===== config.mk =====
export PLATFORM = asap7
export DESIGN_NAME = reversi_move_scanner
export DESIGN_NICKNAME = d
export VERILOG_FILES = /design/src/rtl/reversi_move_scanner.sv
export SDC_FILE = /design/constraint.sdc
export NUM_CORES = 1
export LEC_CHECK = 0
export ABC_AREA = 1
export BUFFER_PORTS_ARGS = -buffer_cell BUFx2_ASAP7_75t_R
export CAP_MARGIN = 10
export CORE_MARGIN = 1
export CORE_UTILIZATION = 55
export CORNER = WC
export DETAILED_ROUTE_END_ITERATION = 7
export GPL_TIMING_DRIVEN = 1
export PLACE_DENSITY = 0.78
export SYNTH_ARGS = -nofsm -noshare
export SYNTH_HDL_FRONTEND = slang
export SYNTH_SLANG_ARGS = --single-unit

===== constraint.sdc =====
# times in ps, capacitances in fF
create_clock -name clk -period 1700 [get_ports clk]
set_input_delay 0 -clock clk [delete_from_list [all_inputs] [get_ports clk]]
set_output_delay 0 -clock clk [all_outputs]
set_load 1 [all_outputs]

===== src/rtl/reversi_move_scanner.sv =====
// Reversi move scanner: for a target cell, walks all eight directions one cell
// per clock and reports which directions capture, where each capture ends, and
// how many opponent pieces would flip in total.
module reversi_move_scanner #(
  parameter int unsigned BOARD_DIM = 8,
  localparam int unsigned CW  = $clog2(BOARD_DIM),
  localparam int unsigned EPW = 2 * CW,
  localparam int unsigned FW  = $clog2(8 * BOARD_DIM),
  localparam int unsigned NB  = 2 * BOARD_DIM * BOARD_DIM
) (
  input  logic               clk,
  input  logic               resetn,
  input  logic               start,
  input  logic [CW-1:0]      x,
  input  logic [CW-1:0]      y,
  input  logic               player_black,
  input  logic [NB-1:0]      board,
  output logic               busy,
  output logic               done,
  output logic [7:0]         valids,
  output logic [8*EPW-1:0]   end_points,
  output logic [FW-1:0]      flip_total
);

  localparam int unsigned IW = 2 * CW;
  localparam logic [CW:0] BDW = (CW+1)'(BOARD_DIM);

  typedef enum logic [1:0] {IDLE, CHECK, SCAN, DONE} state_t;

  state_t            state, state_n;
  logic [CW-1:0]     x_q, x_n, y_q, y_n;
  logic              black_q, black_n;
  logic [NB-1:0]     board_q, board_n;
  logic [2:0]        dir, dir_n;
  logic [CW-1:0]     cx, cx_n, cy, cy_n;
  logic [CW-1:0]     run, run_n;
  logic              busy_n, done_n;
  logic [7:0]        valids_n;
  logic [8*EPW-1:0]  end_points_n;
  logic [FW-1:0]     flip_total_n;

  logic [CW:0]       sx, sy;
  logic              off, term;
  logic [1:0]        scell, tcell, own_c, opp_c;

  // Cell (cx,cy) of a flattened board; caller guarantees coordinates in range.
  function automatic logic [1:0] cell_at(input logic [NB-1:0] b,
                                         input logic [CW-1:0] px,
                                         input logic [CW-1:0] py);
    logic [IW-1:0] idx;
    idx = IW'(py) * IW'(BOARD_DIM) + IW'(px);
    return b[{idx, 1'b0} +: 2];
  endfunction

  // One step in x for direction d; one extra bit so -1 and BOARD_DIM both read as off-board.
  function automatic logic [CW:0] step_x(input logic [2:0] d, input logic [CW-1:0] c);
    case (d)
      3'd1, 3'd2, 3'd3: return {1'b0, c} + (CW+1)'(1);
      3'd5, 3'd6, 3'd7: return {1'b0, c} - (CW+1)'(1);
      default:          return {1'b0, c};
    endcase
  endfunction

  // One step in y for direction d (y grows downward).
  function automatic logic [CW:0] step_y(input logic [2:0] d, input logic [CW-1:0] c);
    case (d)
      3'd0, 3'd1, 3'd7: return {1'b0, c} - (CW+1)'(1);
      3'd3, 3'd4, 3'd5: return {1'b0, c} + (CW+1)'(1);
      default:          return {1'b0, c};
    endcase
  endfunction

  // Next-state and datapath: one examined cell per SCAN cycle.
  always_comb begin
    state_n      = state;
    x_n          = x_q;
    y_n          = y_q;
    black_n      = black_q;
    board_n      = board_q;
    dir_n        = dir;
    cx_n         = cx;
    cy_n         = cy;
    run_n        = run;
    valids_n     = valids;
    end_points_n = end_points;
    flip_total_n = flip_total;
    term         = 1'b0;

    sx    = step_x(dir, cx);
    sy    = step_y(dir, cy);
    off   = (sx >= BDW) || (sy >= BDW);
    scell = cell_at(board_q, sx[CW-1:0], sy[CW-1:0]);
    tcell = cell_at(board_q, x_q, y_q);
    own_c = black_q ? 2'b01 : 2'b10;
    opp_c = black_q ? 2'b10 : 2'b01;

    case (state)
      IDLE: begin
        if (start) begin
          x_n          = x;
          y_n          = y;
          black_n      = player_black;
          board_n      = board;
          dir_n        = '0;
          run_n        = '0;
          valids_n     = '0;
          end_points_n = '0;
          flip_total_n = '0;
          state_n      = CHECK;
        end
      end
      CHECK: begin
        if (({1'b0, x_q} >= BDW) || ({1'b0, y_q} >= BDW) ||
            (tcell == 2'b01) || (tcell == 2'b10)) begin
          state_n = DONE;
        end else begin
          state_n = SCAN;
          dir_n   = '0;
          cx_n    = x_q;
          cy_n    = y_q;
          run_n   = '0;
        end
      end
      SCAN: begin
        if (off || (scell == 2'b00) || (scell == 2'b11)) begin
          term = 1'b1;
        end else if (scell == opp_c) begin
          run_n = run + CW'(1);
          cx_n  = sx[CW-1:0];
          cy_n  = sy[CW-1:0];
        end else begin
          // Own piece brackets the run only if at least one opponent lies between.
          if ((scell == own_c) && (run != '0)) begin
            valids_n[dir]                           = 1'b1;
            end_points_n[int'(dir)*EPW +: EPW]      = {sy[CW-1:0], sx[CW-1:0]};
            flip_total_n                            = flip_total + FW'(run);
          end
          term = 1'b1;
        end
        if (term) begin
          if (dir == 3'd7) begin
            state_n = DONE;
          end else begin
            dir_n = dir + 3'd1;
            cx_n  = x_q;
            cy_n  = y_q;
            run_n = '0;
          end
        end
      end
      DONE: begin
        state_n = IDLE;
      end
      default: state_n = IDLE;
    endcase

    busy_n = (state_n != IDLE);
    done_n = (state_n == DONE);
  end

  // State, datapath and output registers with synchronous active-low reset.
  always_ff @(posedge clk) begin
    if (!resetn) begin
      state      <= IDLE;
      x_q        <= '0;
      y_q        <= '0;
      black_q    <= 1'b0;
      board_q    <= '0;
      dir        <= '0;
      cx         <= '0;
      cy         <= '0;
      run        <= '0;
      busy       <= 1'b0;
      done       <= 1'b0;
      valids     <= '0;
      end_points <= '0;
      flip_total <= '0;
    end else begin
      state      <= state_n;
      x_q        <= x_n;
      y_q        <= y_n;
      black_q    <= black_n;
      board_q    <= board_n;
      dir        <= dir_n;
      cx         <= cx_n;
      cy         <= cy_n;
      run        <= run_n;
      busy       <= busy_n;
      done       <= done_n;
      valids     <= valids_n;
      end_points <= end_points_n;
      flip_total <= flip_total_n;
    end
  end

endmodule


* After elaboration in Yosys (flattened, before gate mapping)
Index checks and enable logic that the tools add are counted.
** Word-level totals
- Register bits after elaboration :: 213
- Input bits :: 138
- Output and inout port bits :: 64
** Cells by class
- $add $sub $neg :: 10
- $mul :: 1
- $lt $le $gt $ge :: 4
- Eq/ne operators :: 23
- Shift-type cells :: 4
- Muxes and demuxes :: 52
- Bitwise gates (word level) :: 1
- Reductions and logical operators :: 23
** Operator list (count)
- 128-bit by 8-bit indexed part select with 2-bit output :: 2
- 48-bit 2-to-1 mux :: 4
- 48-bit one-hot mux with 2 select lines :: 1
- 3-bit 2-to-1 mux :: 18
- 48-bit bitwise mux :: 1
- 6-bit by 34-bit variable shift with 48-bit output, first input constant :: 1
- 6-bit by 34-bit indexed part select with 48-bit output :: 1
- 6-bit negator with 34-bit output :: 1
- 8-bit 2-to-1 mux :: 4
- 6-bit 2-to-1 mux :: 4
- 6-bit by 3-bit adder with 6-bit output :: 3
- 3-bit one-hot mux with 3 select lines :: 2
- 4-bit one-hot mux with 2 select lines :: 2
- 8-bit one-hot mux with 2 select lines :: 1
- 2-bit != test, second input constant :: 7
- 3-bit == test, second input constant :: 4
- 3-bit one-hot mux with 2 select lines :: 2
- 6-bit one-hot mux with 2 select lines :: 1
- 3-bit OR reduction :: 4
- 2-bit == test, second input constant :: 5
- 2-bit 2-to-1 mux :: 5
- 5-bit AND reduction :: 2
- 3-bit by 1-bit adder with 4-bit output, second input constant :: 2
- 4-bit >= comparator, second input constant :: 2
- 21 further kinds :: 39

* Logic depth before layout (Yosys ltp)
Gate-level depths: netlist (run 1).
- Depth in word-level cells :: 13
- Mapped depth :: 24
- Depth with buffers taken out :: 20

* Worst setup path before layout (run 1)
No wires, ideal clock.
- Path kind :: reg-to-reg
- Start :: register dir[1]
- End :: register cx[0]
- Library setup time :: 29.8 ps
- Data arrival time :: 816.1 ps
- Data required time :: 1670.2 ps
- Slack :: 854.1 ps
- Stages on the path, launching flop included :: 23
- Buffers on the path :: 3
- Clock period less this slack :: 845.9 ps
- Cell sequence :: DFFHQNx1 BUFx12f AOI21x1 INVx2 FAx1 AOI21x1 AOI21x1 BUFx6f INVx5 BUFx12f OAI21x1 NAND2x1 OAI21x1 OAI21x1 OAI21x1 NOR2x1 NOR2x1 NOR2x1 OAI21x1 OAI21x1 AND2x2 OAI21x1 NOR2x1
** On the way
- Word-level cells in the longest chain between the ends :: 12
** Ends and longest elaborated chain
- start, declared :: RTL line 34 : logic [2:0] dir, dir_n;
- start signal, assigned :: RTL line 184 : dir <= dir_n;
- 3-bit == test (tied with other cells) :: RTL line 57, 66, 141
- 3-bit OR reduction (on tied branches) :: RTL line 57, 66
- 4-bit one-hot mux with 2 select lines (on tied branches) :: RTL line 57, 66
- 6-bit by 3-bit adder with 6-bit output :: RTL line 51 : idx = IW'(py) * IW'(BOARD_DIM) + IW'(px);
- 128-bit by 8-bit indexed part select with 2-bit output :: RTL line 52 : return b[{idx, 1'b0} +: 2];
- 2-bit zero test :: RTL line 125 : if (off || (scell == 2'b00) || (scell == 2'b11)) begin
- 1-bit logical OR (2 in a row) :: RTL line 125
- 3-bit 2-to-1 mux or 1-bit 2-to-1 mux (tied branches) :: RTL line 125
- 3-bit 2-to-1 mux or 1-bit 2-to-1 mux (tied branches) :: RTL line 141, 97
- 3-bit 2-to-1 mux * :: RTL line 140 : if (term) begin
- 3-bit one-hot mux with 2 select lines * :: RTL line 97 : case (state)
- end signal, assigned :: RTL line 185 : cx <= cx_n;
- end, declared :: RTL line 35 : logic [CW-1:0] cx, cx_n, cy, cy_n;
Every way passes the cells marked *; elsewhere a longest branch is shown, timed or not. The select of a mux whose other input is x is not followed.
A chain may end at the register's enable or synchronous reset.

* Worst setup path in the final report (run 1)
- Start :: register dir[1]
- End :: register end_points[33]
** On the way
- Word-level cells in the longest chain between the ends :: 10
** Ends and longest elaborated chain
- 3-bit == test (tied with other cells) :: RTL line 57, 66
- 3-bit OR reduction (on tied branches) :: RTL line 57, 66
- 4-bit one-hot mux with 2 select lines (on tied branches) :: RTL line 57, 66
- 6-bit by 3-bit adder with 6-bit output :: RTL line 51
- 128-bit by 8-bit indexed part select with 2-bit output :: RTL line 52
- 2-bit zero test :: RTL line 125
- 1-bit logical OR (2 in a row) :: RTL line 125
- 2-bit != test (no line)
- 5-bit AND reduction (no line)
- end signal, assigned :: RTL line 191 : end_points <= end_points_n;
- end, declared :: RTL line 21 : output logic [8*EPW-1:0] end_points,
Parallel ways exist; a longest one is shown, timed or not. The select of a mux whose other input is x is not followed.

==> impl_metrics.csv, run 1 <==
group,metric,value,unit
setup_path,max_stage_delay,157,ps
cts,clk_pin_slew_worst_paths,26,ps
cts,cts_inserted_buffers,27,
setup_path,start_kind,"register",
floorplanning,start_util,0.5591,
layout,antennaDiodeCount,0,
flow_run,maxCapViolCount,0,
cts,htree_levels,1,
floorplanning,ios,202,
setup_path,arrival,1514,ps
route,detail-route-antenna-nets,0,
global_routing,grt.overflow.total,0,
sta,maxSlewHeadroom,0.07338,
setup_path,cpMostUsedCell,"AOI21x1",
logic_synthesis,ys_seq_elements,213,
route,via_per_inst,7.336,
floorplanning,die_area,446.8,um^2
logic_synthesis,synth_top_cell_area_share,0.3083,
global_routing,grt_usage,0.1404,
setup_path,crit_chain,"BUFx2 -> AOI21x1 -> INVx2 -> FAx1 -> AOI21x1 -> AOI21x1 -> BUFx3 -> INVx5 -> AOI21x1 -> OAI21x1 -> AOI21x1 -> OAI21x1 -> AOI21x1 -> NOR2x1 -> NAND2x1 -> AOI21x1 -> AND2x2 -> AOI21x1 -> BUFx3 -> OAI21x1 -> AOI21x1",
sta,setup_tns,0,ps
sta,fmax,716.7,MHz
logic_synthesis,synth_compound_area_frac,0.3710,
floorplanning,num_rows,70,
logic_synthesis,synth.most_common_cell,"INVx1",
layout,layout-drive-gt1-share,0.4157,
hold_path,hp-class,"in2reg",
global_routing,grt_pass1_wl,8278,um
logic_synthesis,async_flop_share,0,
cts,post-cts-setup-buffer-count,0,
floorplanning,core_area,360.3,um^2
logic_synthesis,synth-xor-area-share,0.004777,
setup_path,cp_max_fo,38,
place,dpl_cell_area,210.7,um^2
route,drt_iter0_markers,378,
setup_path,cpMaxStageDelayCell,"DFFHQNx1",
logic_synthesis,synth_top_area_cell,"DFFHQNx1",
sta,setup_viol,0,
global_routing,grt_max_degree,136,
layout,nets,2615,
logic_synthesis,ys_warn_count,1,
logic_synthesis,synth_common_cells,"INVx1, DFFHQNx1, AOI21x1, OAI21x1, AO22x1",
setup_path,critPathRequiredTime,1818,ps
sta,period_share,0.8208,
setup_path,crit_type,"reg2reg",
route,wl_per_cell,2.381,um
logic_synthesis,ys_top_cells_by_area,"DFFHQNx1, AOI21x1, OAI21x1",
floorplanning,die_h,21.14,um
power,p_leak,3292,nW
sta,rsz0062_at_grt,"false",
power,ir_drop,0.0008015,V
logic_synthesis,syn_area_per_cell,0.1218,um^2
route,num_vias,19294,
cts,cts-root-buf,"BUFx4",
place,hpwl,3402,um
layout,instances_no_fill,2630,
route,remaining_drc_errors,0,
route,drt-total-wl,6263,um
logic_synthesis,synth_comb_area_leader,"compound AO/OA/AOI/OAI gates",
setup_path,end_kind,"register",
cts,tritoncts,"built",
logic_synthesis,synth_cells,1654,
logic_synthesis,ys_types,36,
power,p_seq_frac,0.351,
power,power_density,1468,nW/um^2
power,clockPowerShare,0.275,
power,p_int,0.2490,mW
floorplanning,die_w,21.14,um
power,combPwrFrac,0.374,
place,placed_cells,1897,
logic_synthesis,netlist_area,201.4,um^2
power,switchingPower,0.1421,mW
sta,fin_crit,1395,ps
logic_synthesis,synth-simple-area-share,0.1956,
cts,clock_sinks,213,
logic_synthesis,seq_area_frac_synth,0.3083,
layout,area_delta_synth_final,33.32,%
sta,finalHoldViolations,0,
cts,clkLatencyLatePin,149,ps
outcome,status,"finished, final reports clean",
logic_synthesis,synth_nets,1796,
global_routing,grt_pass1_vias,16244,
route,first_pass_iters,4,
logic_synthesis,synth_adder_area_share,0.004053,
sta,worstMarginPinSlew,296.5,ps
sta,clock_skew,12.36,ps
power,power_switching_share,0.3603,
logic_synthesis,synth_ff_type,"DFFHQNx1",
place,port_buffers,201,
cts,clock_path_buffers,3,
sta,drv_slew,0,
place,place.gp.congestion,0.6032,
layout,final_area,268.5,um^2
power,power.total,0.3943,mW
layout,final.fill_count,1539,
worst paths after layout:
kind | cells after the start | endpoint | from | slack, ps
max reg2reg | 21 | end_points[33]$_SDFFE_PN0P_ | dir[1]$_SDFFE_PN0P_ | 305
min | 7 | board_q[30]$_SDFFE_PN0P_ | board[30] | 14
max | 21 | end_points[33]$_SDFFE_PN0P_ | dir[1]$_SDFFE_PN0P_ | 305
min reg2reg | 1 | valids[2]$_SDFFE_PN0P_ | valids[2]$_SDFFE_PN0P_ | 81
power by group through the flow:
stage          logic (mW)  clock network, mW  registers (mW)
2_1_floorplan       0.109                  0           0.138
3_3_place_gp        0.115                  0           0.142
3_5_place_dp        0.116                  0           0.142
4_1_cts             0.131              0.107           0.138
5_1_grt             0.151              0.112           0.139
6_report            0.147              0.109           0.138
registers in the layout, indices dropped and copies added (netlist names), 6 cells and up:
signal and flops:
end_points 48, valids 8, board_q 128, flip_total 6
cell usage in the layout, fill, tap and decap left out, types with 2 or more instances in the layout:
cell	n
AND2x2	23
AND3x1	29
AO21x1	123
AO22x1	137
AO32x1	5
AOI211x1	5
AOI21x1	176
BUFx10	4
BUFx16f	2
BUFx2	906
BUFx24	2
BUFx3	3
BUFx4	3
BUFx4f	4
BUFx8	24
DFFHQNx1	211
FAx1	4
INVx1	260
INVx2	5
INVx3	8
INVx4	2
NAND2x1	124
NAND2x2	6
NAND3x1	59
NAND3x2	2
NOR2x1	126
NOR3x1	6
OA21x2	27
OAI21x1	176
OAI22x1	3
OR2x2	2
OR3x1	8
XOR2x2	6
worst max-delay path, delay by kind of cell (launching register included):
kind	cells	cell delay, ps
buffers and inverters	5	490
adder cells (fa/ha/maj)	1	95
AND/OR/NAND/NOR	3	113
flip-flops	1	157
AO/OA/AOI/OAI	12	449
logic make-up after synthesis:
kind of cell,after synthesis
buffers and inverters,390
flip-flops,213
AND/OR/NAND/NOR,387
XOR/XNOR,6
adder cells (fa/ha/maj),4
AO/OA/AOI/OAI,654
through the flow:
stage | util | hold slack (ps) | worst slack (ps)
global placement | 0.5847 | 36.44 | 377.6
global route | 0.7454 | 7.696 | 265.9
floorplan | - | 11.45 | 854.1
finish | 0.7454 | 13.80 | 304.6
CTS | 0.6839 | -111.7 | 331.0
detailed placement | 0.5847 | 36.92 | 335.7
timing repair:
item                                   4_1_cts  5_1_grt
resized for setup                            0        0
hold buffers                               390      295
endpoints found under the hold margin      156      156
layout make-up:
| cell class | count | area [um^2] | area share |
|---|---|---|---|
| Clock buffer | 42 | 7.028 | 0.02617 |
| Inverter | 272 | 12.23 | 0.04555 |
| Clock inverter | 4 | 0.2916 | 0.001086 |
| Timing Repair Buffer | 908 | 66.85 | 0.2489 |
| Multi-Input combinational cell | 1051 | 115.9 | 0.4316 |
| Sequential cell | 213 | 62.15 | 0.2314 |
| Tap cell | 140 | 4.082 | 0.01520 |
layer usage:
| layer | up-vias | share of wire | global-route usage | wire length (um) |
|---|---|---|---|---|
| M7 | - | 0.0035 | 0 | 22 |
| M6 | 12 | 0.00080 | 0 | 5 |
| M5 | 15 | 0.056 | 0.03333 | 352 |
| M4 | 349 | 0.12 | 0.02676 | 749 |
| M3 | 1714 | 0.52 | 0.3080 | 3262 |
| M2 | 10069 | 0.30 | 0.3083 | 1871 |
| M1 | 7135 | - | - | - |
No activity file was read; power rests on OpenSTA's default activity.
==> run 2, diff against run 1 <==
--- a/config.mk
+++ b/config.mk
@@ -5,15 +5,15 @@
 export SDC_FILE = /design/constraint.sdc
 export NUM_CORES = 1
 export LEC_CHECK = 0
-export ABC_AREA = 1
+export ABC_AREA = 0
 export BUFFER_PORTS_ARGS = -buffer_cell BUFx2_ASAP7_75t_R
 export CAP_MARGIN = 10
 export CORE_MARGIN = 1
-export CORE_UTILIZATION = 55
+export CORE_UTILIZATION = 54
 export CORNER = WC
 export DETAILED_ROUTE_END_ITERATION = 7
 export GPL_TIMING_DRIVEN = 1
-export PLACE_DENSITY = 0.78
+export PLACE_DENSITY = 0.79
 export SYNTH_ARGS = -nofsm -noshare
 export SYNTH_HDL_FRONTEND = slang
 export SYNTH_SLANG_ARGS = --single-unit
==> constraint.sdc (replaced) <==
# times in ps, capacitances in fF
create_clock -name clk -period 1245 [get_ports clk]
set_input_delay 0 -clock clk [delete_from_list [all_inputs] [get_ports clk]]
set_output_delay 0 -clock clk [all_outputs]
set_load 1 [all_outputs]
==> impl_metrics.csv, run 2 <==
group,metric,value,unit
logic_synthesis,synth_ff_type,"DFFHQNx1",
power,p_leak,3403,nW
outcome,violations,"slew limit",
power,ir_drop,0.001643,V
place,pre_cts_ws,187.8,ps
setup_path,r2r_cells,14,
layout,regMostFlops,"board_q",
sta,fmax,921.6,MHz
sta,worstMarginPinSlew,336.8,ps
setup_path,cpMostUsedCell,"AO221x1",
logic_synthesis,synth_common_cells,"BUFx2, OA211x2, DFFHQNx1",
cts,cts_inserted_buffers,27,
route,drt_iter0_markers,739,
layout,final_common_cell,"BUFx2",
layout,instances_no_fill,2507,
logic_synthesis,ys_seq_elements,213,
sta,period_share,0.8716,
hold_path,hp-class,"in2reg",
route,num_vias,20056,
sta,drv_slew,40,
setup_path,crit_chain,"AO21x1 -> FAx1 -> INVx1 -> BUFx2 -> OA21x2 -> AO221x1 -> AO221x1 -> OA211x2 -> AO221x1 -> OA21x2 -> AND5x2 -> NOR2x2 -> OAI21x1 -> AO31x2",
layout,register_area,62.20,um^2
route,remaining_drc_errors,0,
sta,setup_viol,0,
floorplanning,num_rows,72,
layout,final_cell_mix,"BUFx2, OA211x2, DFFHQNx1, NAND2x1, INVx1",
outcome,status,"finished, violations left",
logic_synthesis,synth_top_cell_area_share,0.2945,
floorplanning,start_util,0.5505,
hold_path,holdPathEnd,"board_q[107]$_SDFFE_PN0P_",
cts,htree_levels,1,
sta,setup_ws,159.9,ps
setup_path,end_kind,"register",
power,power.total,0.9914,mW
route,wl_per_cell,2.501,um
place,placed_cells,1848,
setup_path,crit_type,"reg2reg",
logic_synthesis,synth_cells,1792,
layout,layout-drive-gt1-share,0.5946,
cts,clk_pin_slew_worst_paths,26,ps
route,wl_m4,816,um
sta,finalHoldViolations,0,
route,via_per_inst,8.000,
hold_path,worstHoldStart,"board[107]",
global_routing,grt_usage,0.1401,
floorplanning,core_area,383.2,um^2
layout,top_regs,"board_q: 128 flops, end_points: 48 flops, valids: 8 flops",
global_routing,grt_max_degree,96,
setup_path,cp_max_fo,37,
floorplanning,die_h,21.76,um
hold_path,hold_path_depth,6,
global_routing,grt.overflow.total,0,
layout,final.fill_count,1781,
layout,nets,2490,
logic_synthesis,seq_area_frac_synth,0.2945,
power,power_density,3826,nW/um^2
layout,largest_reg_flops,128,
place,hpwl,3721,um
logic_synthesis,async_flop_share,0,
flow_run,maxCapViolCount,0,
floorplanning,die_area,473.6,um^2
cts,clock_path_buffers,3,
logic_synthesis,synth_nets,1934,
logic_synthesis,netlist_area,210.9,um^2
route,m2_length,1849,um
setup_path,r2r_slack,160,ps
cts,ctsResizeCount,0,
setup_path,r2r_end,"end_points[26]$_SDFFE_PN0P_",
floorplanning,ios,202,
logic_synthesis,ys_warn_count,1,
route,first_pass_iters,4,
route,drt-total-wl,6271,um
sta,clock_skew,16.42,ps
route,wl_m3,3268,um
place,place.gp.congestion,0.6146,
global_routing,grt_pass1_wl,8703,um
cts,clock_sinks,213,
logic_synthesis,synth_top_area_cell,"DFFHQNx1",
logic_synthesis,synth.most_common_cell,"BUFx2",
setup_path,max_stage_delay,145,ps
sta,fin_crit,1085,ps
setup_path,cpMaxStageDelayCell,"DFFHQNx1",
cts,tritoncts,"built",
sta,setup_tns,0,ps
place,port_buffers,201,
cts,cts-root-buf,"BUFx4",
setup_path,reg2reg_from,"dir[0]$_SDFFE_PN0P_",
cts,clkLatencyLatePin,152,ps
sta,maxSlewHeadroom,-0.05237,
layout,final_util,0.6763,
layout,multi_input_area,119.1,um^2
logic_synthesis,ys_top_cells_by_area,"DFFHQNx1, OA211x2, BUFx2",
sta,rsz0062_at_grt,"false",
setup_path,start_kind,"register",
setup_path,critPathRequiredTime,1371,ps
setup_path,arrival,1211,ps
layout,area_delta_synth_final,22.85,%
layout,antennaDiodeCount,0,
floorplanning,die_w,21.76,um
global_routing,grt_pass1_vias,16745,
logic_synthesis,ys_types,50,
route,detail-route-antenna-nets,0,
logic_synthesis,syn_area_per_cell,0.1177,um^2
-- run 2: cell count changes in the layout (fill, tap and decap cells not counted), sizes merged, moves of 37 or more --
| cell | before | now |
|---|---|---|
| NOR2 | 126 | 21 |
| BUF | 950 | 877 |
| AND2 | 23 | 140 |
| NAND3 | 61 | 2 |
| OR3 | 8 | 95 |
| AOI21 | 176 | 8 |
| OAI21 | 176 | 16 |
| AO221 | 0 | 61 |
| AO22 | 137 | 5 |
| OA211 | 0 | 254 |
| NAND2 | 130 | 169 |
| INV | 276 | 146 |
| OA21 | 27 | 64 |
-- run 2: timing repair --
action | CTS | global route
hold buffers | 379 | 236
setup buffers | 0 | 0
hold endpoints to repair | 153 | 113
-- run 2: stage by stage --
stage               area (um^2)  hold WS [ps]
global route              259.1       -0.7725
detailed placement        208.1         56.10
global placement          208.1         55.74
finish                    259.1         7.366
floorplan                 210.9         48.45
CTS                       241.9        -74.80
-- run 2: logic make-up (layout without fill, tap and decap cells) --
group                      Yosys count  count (layout)  share of synthesized area
AOI/OAI and AO/OA                  596             596                     0.3284
xor gates and xnor gates            11              11                   0.008502
adders and majority gates            4               4                   0.003871
buffers and inverters              452            1023                     0.1409
DFF                                213             213                     0.2945
and+or+nand+nor                    516             516                     0.2238
-- run 2: worst max path at each step --
stage                   startpoint                          end  slack [ps]  depth (start not counted)
2_1_floorplan  dir[0]$_SDFFE_PN0P_  end_points[46]$_SDFFE_PN0P_         213                         17
3_3_place_gp   dir[1]$_SDFFE_PN0P_  end_points[26]$_SDFFE_PN0P_         200                         14
3_5_place_dp   dir[0]$_SDFFE_PN0P_  end_points[26]$_SDFFE_PN0P_         188                         14
4_1_cts        dir[0]$_SDFFE_PN0P_  end_points[26]$_SDFFE_PN0P_         186                         14
5_1_grt        dir[0]$_SDFFE_PN0P_  end_points[26]$_SDFFE_PN0P_         135                         14
6_report       dir[0]$_SDFFE_PN0P_  end_points[26]$_SDFFE_PN0P_         160                         14
-- run 2: power breakdown --
part / total (mW) / internal [mW] / switching (mW) / leakage [nW]
sequential: 0.275 / 0.225 / 0.0497 / 579
combinational: 0.587 / 0.295 / 0.290 / 2710
clock: 0.129 / 0.0699 / 0.0590 / 110
total: 0.991 / 0.589 / 0.399 / 3400
-- run 2: routing by layer --
metal / vias up / global-route usage
M7: - / 0
M6: 0 / 0
M5: 2 / 0.03800
M4: 361 / 0.03259
M3: 1955 / 0.3066
M2: 10409 / 0.2991
M1: 7329 / -
-- run 2: final cells by class --
type | instances | area share
sequential | 213 | 0.2400
tap | 144 | 0.01621
timing repair buffer | 834 | 0.2356
multi-input combinational | 1127 | 0.4596
clock buffer | 43 | 0.02341
inverter | 145 | 0.02487
clock inverter | 1 | 0.0002813
-- run 2: worst max-delay path: cells and delay by family (launching register included) --
| family | cells | cell delay [ps] |
|---|---|---|
| simple gates | 2 | 162 |
| fa+ha+maj | 1 | 97 |
| buf+inv | 2 | 203 |
| flops | 1 | 145 |
| compound gates | 9 | 439 |
==> run 3, diff against run 2 <==
--- a/config.mk
+++ b/config.mk
@@ -5,7 +5,7 @@
 export SDC_FILE = /design/constraint.sdc
 export NUM_CORES = 1
 export LEC_CHECK = 0
-export ABC_AREA = 0
+export ABC_AREA = 1
 export BUFFER_PORTS_ARGS = -buffer_cell BUFx2_ASAP7_75t_R
 export CAP_MARGIN = 10
 export CORE_MARGIN = 1
@@ -13,7 +13,7 @@
 export CORNER = WC
 export DETAILED_ROUTE_END_ITERATION = 7
 export GPL_TIMING_DRIVEN = 1
-export PLACE_DENSITY = 0.79
+export PLACE_DENSITY = 0.8
 export SYNTH_ARGS = -nofsm -noshare
 export SYNTH_HDL_FRONTEND = slang
 export SYNTH_SLANG_ARGS = --single-unit
==> impl_metrics.csv, run 3 (synthesized netlist as in run 1, its figures left out) <==
group,metric,value,unit
floorplanning,die_w,21.31,um
global_routing,grt_max_degree,136,
cts,clkLatencyLatePin,148,ps
global_routing,grt_pass1_wl,8165,um
route,wl_per_cell,2.353,um
route,via_per_inst,7.235,
power,p_leak,3278,nW
setup_path,crit_chain,"AOI21x1 -> INVx2 -> FAx1 -> AOI21x1 -> AOI21x1 -> BUFx3 -> AO21x1 -> NOR2x1 -> OAI21x1 -> AOI21x1 -> NOR2x1 -> OAI22x1 -> XOR2x2 -> INVx3 -> NAND2x1 -> OAI21x1 -> BUFx2 -> NAND3x1 -> AOI21x1",
place,place.gp.congestion,0.5853,
route,m2_length,1813,um
layout,final.fill_count,1562,
setup_path,r2r_cells,19,
floorplanning,die_h,21.31,um
cts,ctsResizeCount,0,
setup_path,max_stage_delay,155,ps
cts,cts-root-buf,"BUFx4",
global_routing,grt.overflow.total,0,
layout,area_delta_synth_final,33.08,%
setup_path,critPathRequiredTime,1360,ps
layout,instances_no_fill,2636,
setup_path,start_kind,"register",
cts,clock_sinks,213,
place,port_buffers,201,
layout,regMostFlops,"board_q",
floorplanning,core_area,369.6,um^2
sta,period_share,0.9198,
floorplanning,num_rows,71,
route,remaining_drc_errors,0,
sta,drv_slew,0,
place,hpwl,3404,um
sta,maxSlewHeadroom,0.1310,
layout,final_util,0.7254,
setup_path,r2r_end,"end_points[33]$_SDFFE_PN0P_",
cts,htree_levels,1,
setup_path,arrival,1260,ps
sta,fmax,873.3,MHz
cts,cts_inserted_buffers,26,
floorplanning,start_util,0.5451,
layout,final_common_cell,"BUFx2",
sta,rsz0062_at_grt,"false",
layout,top_regs,"board_q: 128 flops, end_points: 48 flops, valids: 8 flops",
outcome,status,"finished, final reports clean",
layout,largest_reg_flops,128,
sta,setup_ws,99.88,ps
layout,final_cell_mix,"BUFx2, INVx1, DFFHQNx1, OAI21x1, AOI21x1",
place,placed_cells,1903,
layout,layout-drive-gt1-share,0.4166,
cts,tritoncts,"built",
route,topRoutingLayerUsed,"M7",
floorplanning,die_area,454.3,um^2
setup_path,crit_type,"reg2reg",
cts,clock_path_buffers,3,
setup_path,cpMostUsedCell,"AOI21x1",
layout,antennaDiodeCount,0,
setup_path,r2r_slack,100,ps
hold_path,worstHoldStart,"board[96]",
cts,post-cts-setup-buffer-count,0,
setup_path,cpMaxStageDelayCell,"DFFHQNx1",
route,wl_m4,732,um
place,pre_cts_ws,131.1,ps
sta,clock_skew,15.68,ps
sta,setup_viol,0,
route,num_vias,19072,
setup_path,cp_max_fo,36,
flow_run,maxCapViolCount,0,
power,ir_drop,0.001016,V
hold_path,hp-class,"in2reg",
power,power_density,1933,nW/um^2
place,dpl_cell_area,211.1,um^2
power,power.total,0.5183,mW
global_routing,grt_usage,0.1364,
hold_path,hold_path_depth,7,
sta,fin_crit,1145,ps
route,drt-total-wl,6202,um
setup_path,reg2reg_from,"dir[2]$_SDFFE_PN0P_",
layout,nets,2618,
cts,cts_hold_buf,393,
sta,setup_tns,0,ps
hold_path,holdPathEnd,"board_q[96]$_SDFFE_PN0P_",
route,detail-route-antenna-nets,0,
route,first_pass_iters,4,
route,drt_iter0_markers,372,
floorplanning,ios,202,
sta,finalHoldViolations,0,
sta,hold_slack,12.07,ps
global_routing,grt_pass1_vias,16333,
cts,clk_pin_slew_worst_paths,26,ps
setup_path,end_kind,"register",
layout,final_area,268.1,um^2
route,wl_m3,3286,um
sta,worstMarginPinSlew,278.1,ps
run 3: routing by layer:
metal	global-route usage	vias up
M4	0.02797	346
M7	0	-
M3	0.3002	1666
M2	0.2951	9908
M1	-	7142
M5	0.03517	8
M6	0	2
run 3: how the worst max path moves through the flow:
stage / from / end / slack (ps)
finish: dir[2]$_SDFFE_PN0P_ / end_points[33]$_SDFFE_PN0P_ / 100
global route: dir[2]$_SDFFE_PN0P_ / end_points[33]$_SDFFE_PN0P_ / 62
CTS: dir[2]$_SDFFE_PN0P_ / end_points[33]$_SDFFE_PN0P_ / 124
detailed placement: dir[2]$_SDFFE_PN0P_ / end_points[33]$_SDFFE_PN0P_ / 131
global placement: dir[2]$_SDFFE_PN0P_ / end_points[22]$_SDFFE_PN0P_ / 147
floorplan: dir[1]$_SDFFE_PN0P_ / cx[0]$_SDFFE_PN0P_ / 399
run 3: critical path, delay by kind of cell, from the launching register on:
kind / cells / cell delay, ps
flip-flops: 1 / 155
adder cells (fa/ha/maj): 1 / 94
AND/OR/NAND/NOR: 4 / 114
AO/OA/AOI/OAI: 9 / 348
XOR/XNOR: 1 / 60
buffers and inverters: 4 / 313
run 3: cell type report:
type                    count  area, um^2  share of cell area
clock buffers              45       6.255             0.02333
clock inverters             1     0.07290           0.0002719
inverters                 272       12.23             0.04563
multi-input cells        1051       115.9              0.4324
flip-flops and latches    213       62.15              0.2318
well taps                 142       4.141             0.01545
repair buffers            912       67.32              0.2511
run 3: power by group:
part | switching (mW) | internal [mW] | total, mW | leakage, nW
logic | 0.119 | 0.0778 | 0.199 | 2600
clock network | 0.0593 | 0.0712 | 0.131 | 112
registers | 0.0115 | 0.176 | 0.188 | 565
total | 0.190 | 0.325 | 0.518 | 3280
